==> src/rtl/mem_stage.sv <==
// MEM stage of the 5-stage RISC-V pipeline: data-memory req/ack access,
// branch resolution and the MEM/WB pipeline register.
module mem_stage #(
    parameter int unsigned ACK_TIMEOUT = 16,
    parameter int unsigned ADDR_W      = 32
) (
    input  logic              clk,
    input  logic              rst_n,
    input  logic              in_valid,
    input  logic [1:0]        wb_ctlout,
    input  logic              branch,
    input  logic              memread,
    input  logic              memwrite,
    input  logic [31:0]       EX_MEM_NPC,
    input  logic              zero,
    input  logic [31:0]       alu_result,
    input  logic [31:0]       rdata2out,
    input  logic [4:0]        five_bit_muxout,
    output logic              dmem_req,
    output logic              dmem_we,
    output logic [ADDR_W-1:0] dmem_addr,
    output logic [31:0]       dmem_wdata,
    input  logic              dmem_ack,
    input  logic [31:0]       dmem_rdata,
    output logic              pcsrc,
    output logic [31:0]       branch_target,
    output logic              stall,
    output logic              mem_err,
    output logic              mem_wb_valid,
    output logic [1:0]        mem_wb_ctl,
    output logic [31:0]       mem_wb_rdata,
    output logic [31:0]       mem_wb_alu,
    output logic [4:0]        mem_wb_rd
);

    localparam int unsigned CNT_W = (ACK_TIMEOUT > 1) ? $clog2(ACK_TIMEOUT) : 1;
    localparam logic [CNT_W-1:0] CNT_LAST = CNT_W'(ACK_TIMEOUT - 1);

    typedef enum logic {S_IDLE, S_WAIT} state_t;

    state_t             state_q, state_d;
    logic [CNT_W-1:0]   cnt_q, cnt_d;
    logic               req_q, req_d;
    logic               we_q, we_d;
    logic [ADDR_W-1:0]  addr_q, addr_d;
    logic [31:0]        wdata_q, wdata_d;
    logic               err_q, err_d;
    logic               wb_valid_q, wb_valid_d;
    logic [1:0]         wb_ctl_q, wb_ctl_d;
    logic [31:0]        wb_rdata_q, wb_rdata_d;
    logic [31:0]        wb_alu_q, wb_alu_d;
    logic [4:0]         wb_rd_q, wb_rd_d;
    logic               stall_c;

    logic mem_op, illegal_op, legal_op, expire;

    assign mem_op     = memread | memwrite;
    assign illegal_op = in_valid & mem_op & ((memread & memwrite) | (alu_result[1:0] != 2'b00));
    assign legal_op   = in_valid & mem_op & ~illegal_op;
    assign expire     = (cnt_q == CNT_LAST);

    // Next-state, request and MEM/WB load decisions
    always_comb begin
        state_d    = state_q;
        cnt_d      = cnt_q;
        req_d      = req_q;
        we_d       = we_q;
        addr_d     = addr_q;
        wdata_d    = wdata_q;
        err_d      = err_q;
        wb_valid_d = wb_valid_q;
        wb_ctl_d   = wb_ctl_q;
        wb_rdata_d = wb_rdata_q;
        wb_alu_d   = wb_alu_q;
        wb_rd_d    = wb_rd_q;
        stall_c    = 1'b0;

        case (state_q)
            S_IDLE: begin
                if (illegal_op) begin
                    err_d      = 1'b1;
                    wb_valid_d = 1'b1;
                    wb_ctl_d   = 2'b00;
                    wb_rdata_d = 32'h0;
                    wb_alu_d   = alu_result;
                    wb_rd_d    = five_bit_muxout;
                end else if (legal_op) begin
                    stall_c    = 1'b1;
                    state_d    = S_WAIT;
                    req_d      = 1'b1;
                    we_d       = memwrite;
                    addr_d     = ADDR_W'(alu_result);
                    wdata_d    = rdata2out;
                    cnt_d      = '0;
                    wb_valid_d = 1'b0;
                end else begin
                    wb_valid_d = in_valid;
                    wb_ctl_d   = in_valid ? wb_ctlout : 2'b00;
                    wb_rdata_d = 32'h0;
                    wb_alu_d   = alu_result;
                    wb_rd_d    = five_bit_muxout;
                end
            end
            S_WAIT: begin
                // An ack in the expiry cycle takes priority over the abort
                if (dmem_ack) begin
                    state_d    = S_IDLE;
                    req_d      = 1'b0;
                    wb_valid_d = 1'b1;
                    wb_ctl_d   = wb_ctlout;
                    wb_rdata_d = we_q ? 32'h0 : dmem_rdata;
                    wb_alu_d   = alu_result;
                    wb_rd_d    = five_bit_muxout;
                end else if (expire) begin
                    state_d    = S_IDLE;
                    req_d      = 1'b0;
                    err_d      = 1'b1;
                    wb_valid_d = 1'b1;
                    wb_ctl_d   = 2'b00;
                    wb_rdata_d = 32'h0;
                    wb_alu_d   = alu_result;
                    wb_rd_d    = five_bit_muxout;
                end else begin
                    stall_c = 1'b1;
                    cnt_d   = cnt_q + CNT_W'(1);
                end
            end
            default: state_d = S_IDLE;
        endcase
    end

    always_ff @(posedge clk or negedge rst_n) begin
        if (!rst_n) begin
            state_q    <= S_IDLE;
            cnt_q      <= '0;
            req_q      <= 1'b0;
            we_q       <= 1'b0;
            addr_q     <= '0;
            wdata_q    <= 32'h0;
            err_q      <= 1'b0;
            wb_valid_q <= 1'b0;
            wb_ctl_q   <= 2'b00;
            wb_rdata_q <= 32'h0;
            wb_alu_q   <= 32'h0;
            wb_rd_q    <= 5'h0;
        end else begin
            state_q    <= state_d;
            cnt_q      <= cnt_d;
            req_q      <= req_d;
            we_q       <= we_d;
            addr_q     <= addr_d;
            wdata_q    <= wdata_d;
            err_q      <= err_d;
            wb_valid_q <= wb_valid_d;
            wb_ctl_q   <= wb_ctl_d;
            wb_rdata_q <= wb_rdata_d;
            wb_alu_q   <= wb_alu_d;
            wb_rd_q    <= wb_rd_d;
        end
    end

    // Stall is masked during reset so upstream is released immediately
    assign stall         = stall_c & rst_n;
    assign pcsrc         = in_valid & branch & zero;
    assign branch_target = EX_MEM_NPC;
    assign dmem_req      = req_q;
    assign dmem_we       = we_q;
    assign dmem_addr     = addr_q;
    assign dmem_wdata    = wdata_q;
    assign mem_err       = err_q;
    assign mem_wb_valid  = wb_valid_q;
    assign mem_wb_ctl    = wb_ctl_q;
    assign mem_wb_rdata  = wb_rdata_q;
    assign mem_wb_alu    = wb_alu_q;
    assign mem_wb_rd     = wb_rd_q;

endmodule

==> config.mk <==
export PLATFORM = asap7
export DESIGN_NAME = mem_stage
export DESIGN_NICKNAME = d
export VERILOG_FILES = /design/src/rtl/mem_stage.sv
export SDC_FILE = /design/constraint.sdc
export NUM_CORES = 1
export LEC_CHECK = 0
export BUFFER_PORTS_ARGS = -buffer_cell BUFx3_ASAP7_75t_R
export CELL_PAD_IN_SITES_DETAIL_PLACEMENT = 1
export CELL_PAD_IN_SITES_GLOBAL_PLACEMENT = 1
export CORE_UTILIZATION = 38
export CORNER = TC
export CTS_CLUSTER_SIZE = 28
export DETAILED_ROUTE_END_ITERATION = 10
export MAX_ROUTING_LAYER = M5
export PLACE_DENSITY = 0.94
export SLEW_MARGIN = 0
export SYNTH_ARGS = -nofsm -noshare
export SYNTH_HDL_FRONTEND = slang
export SYNTH_SLANG_ARGS = --single-unit
==> constraint.sdc <==
# times in ps, capacitances in fF
create_clock -name clk -period 403 [get_ports clk]
set_clock_uncertainty 15 [all_clocks]
set_input_delay 60.45 -clock clk [delete_from_list [all_inputs] [get_ports clk]]
set_output_delay 60.45 -clock clk [all_outputs]
set_load 3 [all_outputs]
==> results.toml <==
[outcome]
status = "finished clean"

[floorplanning]
fp.dieH_um = 17.68
die_area_sq_um = 312.7
dieWidth_um = 17.68
boundaryPins = 316
coreArea_sq_um = 240.2
initial_core_util_pct = 38.91
rows = 57

[timing]
timing.final.max_slew_violations = 0
fin_setup_tns_ps = 0
hold_viol = 0
max_freq_mhz = 2604
setup_violations = 0
min_period_ps = 384.0
tightest_slew_ps = 302.7
relSlewSlack_pct = 5.397
whs_ps = 3.885
rsz0062_at_grt = "false"
finalCritPeriodShare_pct = 95.28

[drt]
drc = 0
drt-pass1-iter-count = 3
wl_per_cell_um = 2.206
vias = 7721
totalWireLength_um = 2832
drtIter0Drc = 140
drt.antenna.violating_nets = 0
vias_per_cell = 6.013

[synthesis]
synth.top_cells.by_area = "DFFASRHQNx1, INVx1, AO21x1, AND2x2, AO22x2"
synth_cells = 627
yosysSeqAreaShare_pct = 58.41
yosysTopAreaCellShare_pct = 58.41
syn_avg_cell_area_sq_um = 0.1491
synth.most_common_cell = "INVx1"
synth_seq_cells = 144
synth_area_leader_cell = "DFFASRHQNx1"
yosys_most_used_dff = "DFFASRHQNx1"
synthArstFlopShare_pct = 100.0
synth.distinct_cells = 27
ys.warnings.count = 1
synthesis.area_sq_um = 93.46
yosys-top-cells-count = "INVx1, DFFASRHQNx1, AO21x1"

[pwr]
power_w = 0.001203
clockPowerShare_pct = 31.3
combPwrFrac_pct = 31.7
pwr-share-seq_pct = 37.0
leakage_nw = 107.9
power.internal_w = 0.0008049
vdd_drop_max_mv = 3.202
power.density_nw_per_um2 = 8733
p_sw_w = 0.0003983
netSwitchingFraction_pct = 33.10

[clock_network]
max-clock-path-buffers = 2
clock-sinks = 144
cts_setup_buffers = 0
h-tree-depth = 4
clk_pin_slew_ps = 15
tritoncts = "done"
insertion_delay_ps = 82
cts_root_buf = "BUFx4"
numCtsBuffers = 17

[placement]
dp_hpwl_um = 1771
gp_congestion = 0.5923
io_buffers = 251

[critical_path]
startpoint = "cnt_q[0]$_DFFE_PN0P_"
cp_max_fo = 7
crit_slowest_cell = "DFFASRHQNx1"
critPathKind = "reg -> out"
crit_chain = "OR4x1 -> AO32x2 -> AND2x2 -> BUFx3"
reg2reg_from = "cnt_q[0]$_DFFE_PN0P_"
crit_arrival_ps = 309
critPathLaunchType = "flop"
cpPeakStageDelay_ps = 79
cp.required_ps = 328
end_kind = "output port"
cp_num_buf_inv = 1
cp_top_family = "flip-flops"

[global_route]
grt_overflow = 0
grt_pass1_wl_um = 4294
grt_pass1_vias = 7764
grt_max_degree = 74
grt_use_total_pct = 13.95

[hold_path]
min_from = "alu_result[18]"
hold_class = "in -> reg"

[cells_and_area]
area_delta_synth_final_pct = 47.43
nets = 1301
antenna_cells = 0
drive_gt1_share_pct = 51.37
final_core_util_pct = 57.37

[flow_run]
maxCapViolCount = 0
[cells by family (layout without fill, tap and decap cells)]
group | after synthesis | after routing | share of synthesized area (%)
compound gates | 145 | 145 | 16.44
xor+xnor | 1 | 1 | 0.1716
buf+inv | 208 | 608 | 12.64
flops | 144 | 144 | 58.41
other cells | 1 | 144 | 0.04680
simple gates | 128 | 128 | 12.29
[per-stage QoR]
stage,cell area [sq um],cells,worst slack [ps]
5_1_grt,137.8,1284,5.483
3_5_place_dp,120.7,1084,77.16
4_1_cts,136.0,1259,15.99
6_report,137.8,1284,19.04
2_1_floorplan,99.71,770,80.07
3_3_place_gp,120.7,1084,84.86
[sequential cells by signal, indices dropped and copies added (netlist names), 2 cells and up]
name          flops
cnt_q             4
dmem_addr        32
dmem_wdata       32
mem_wb_alu       32
mem_wb_ctl        2
mem_wb_rd         5
mem_wb_rdata     32
[power by group through the flow]
stage / logic [W] / registers [W] / clock network, W
floorplan: 0.000210 / 0.000446 / 0
global placement: 0.000344 / 0.000449 / 0
detailed placement: 0.000348 / 0.000451 / 0
CTS: 0.000374 / 0.000444 / 0.000381
global route: 0.000398 / 0.000448 / 0.000395
finish: 0.000382 / 0.000445 / 0.000376
[placed cells by master (no fill, tap or decap), drive strengths merged, types with 2 or more instances in the layout]
| cell | n |
|---|---|
| BUF | 454 |
| INV | 154 |
| DFFASRHQN | 144 |
| TIEHI | 144 |
| AO21 | 67 |
| AND2 | 66 |
| NAND2 | 39 |
| OA21 | 38 |
| AO22 | 34 |
| NOR2 | 7 |
| AND3 | 4 |
| OR3 | 4 |
| NAND3 | 3 |
| OR4 | 2 |
| OA211 | 2 |
| AO32 | 2 |
[metal layers]
metal	wire (um)	track usage, %	part of all wire [%]
M6	0	-	0
M2	958	21.85	34
M5	101	2.899	3.6
M7	0	-	0
M3	1473	22.75	52
M4	299	4.823	11
[area by class of cell]
cell class | count | area, sq um
fill | 1773 | 102.4
sequential | 144 | 54.59
timing repair buffer | 431 | 35.43
multi-input combinational | 274 | 27.03
inverter | 146 | 6.386
tie | 144 | 6.299
clock buffer | 23 | 4.039
tap | 114 | 3.324
clock inverter | 8 | 0.6853
[worst min-delay path, stage by stage]
cell	delay, ps
BUFx2	15
BUFx3	17
OA21x2	23
[what timing repair did]
item	4_1_cts	5_1_grt
hold endpoints to repair	143	25
hold buffers	144	25
resized for setup	0	0
[path summary, 6_finish.rpt]
kind	cells past startpoint	end	slack (ps)
max in group asynchronous	4	dmem_addr[5]$_DFFE_PN0P_	236
setup / recovery	4	stall	19
setup reg to reg	5	mem_wb_alu[17]$_DFFE_PN0P_	69
hold reg to reg	1	mem_err$_DFFE_PN0P_	42
min in group asynchronous	4	dmem_wdata[11]$_DFFE_PN0P_	16
hold / removal	3	mem_wb_alu[18]$_DFFE_PN0P_	4
Note: power is estimated with default switching activity, not from simulation.
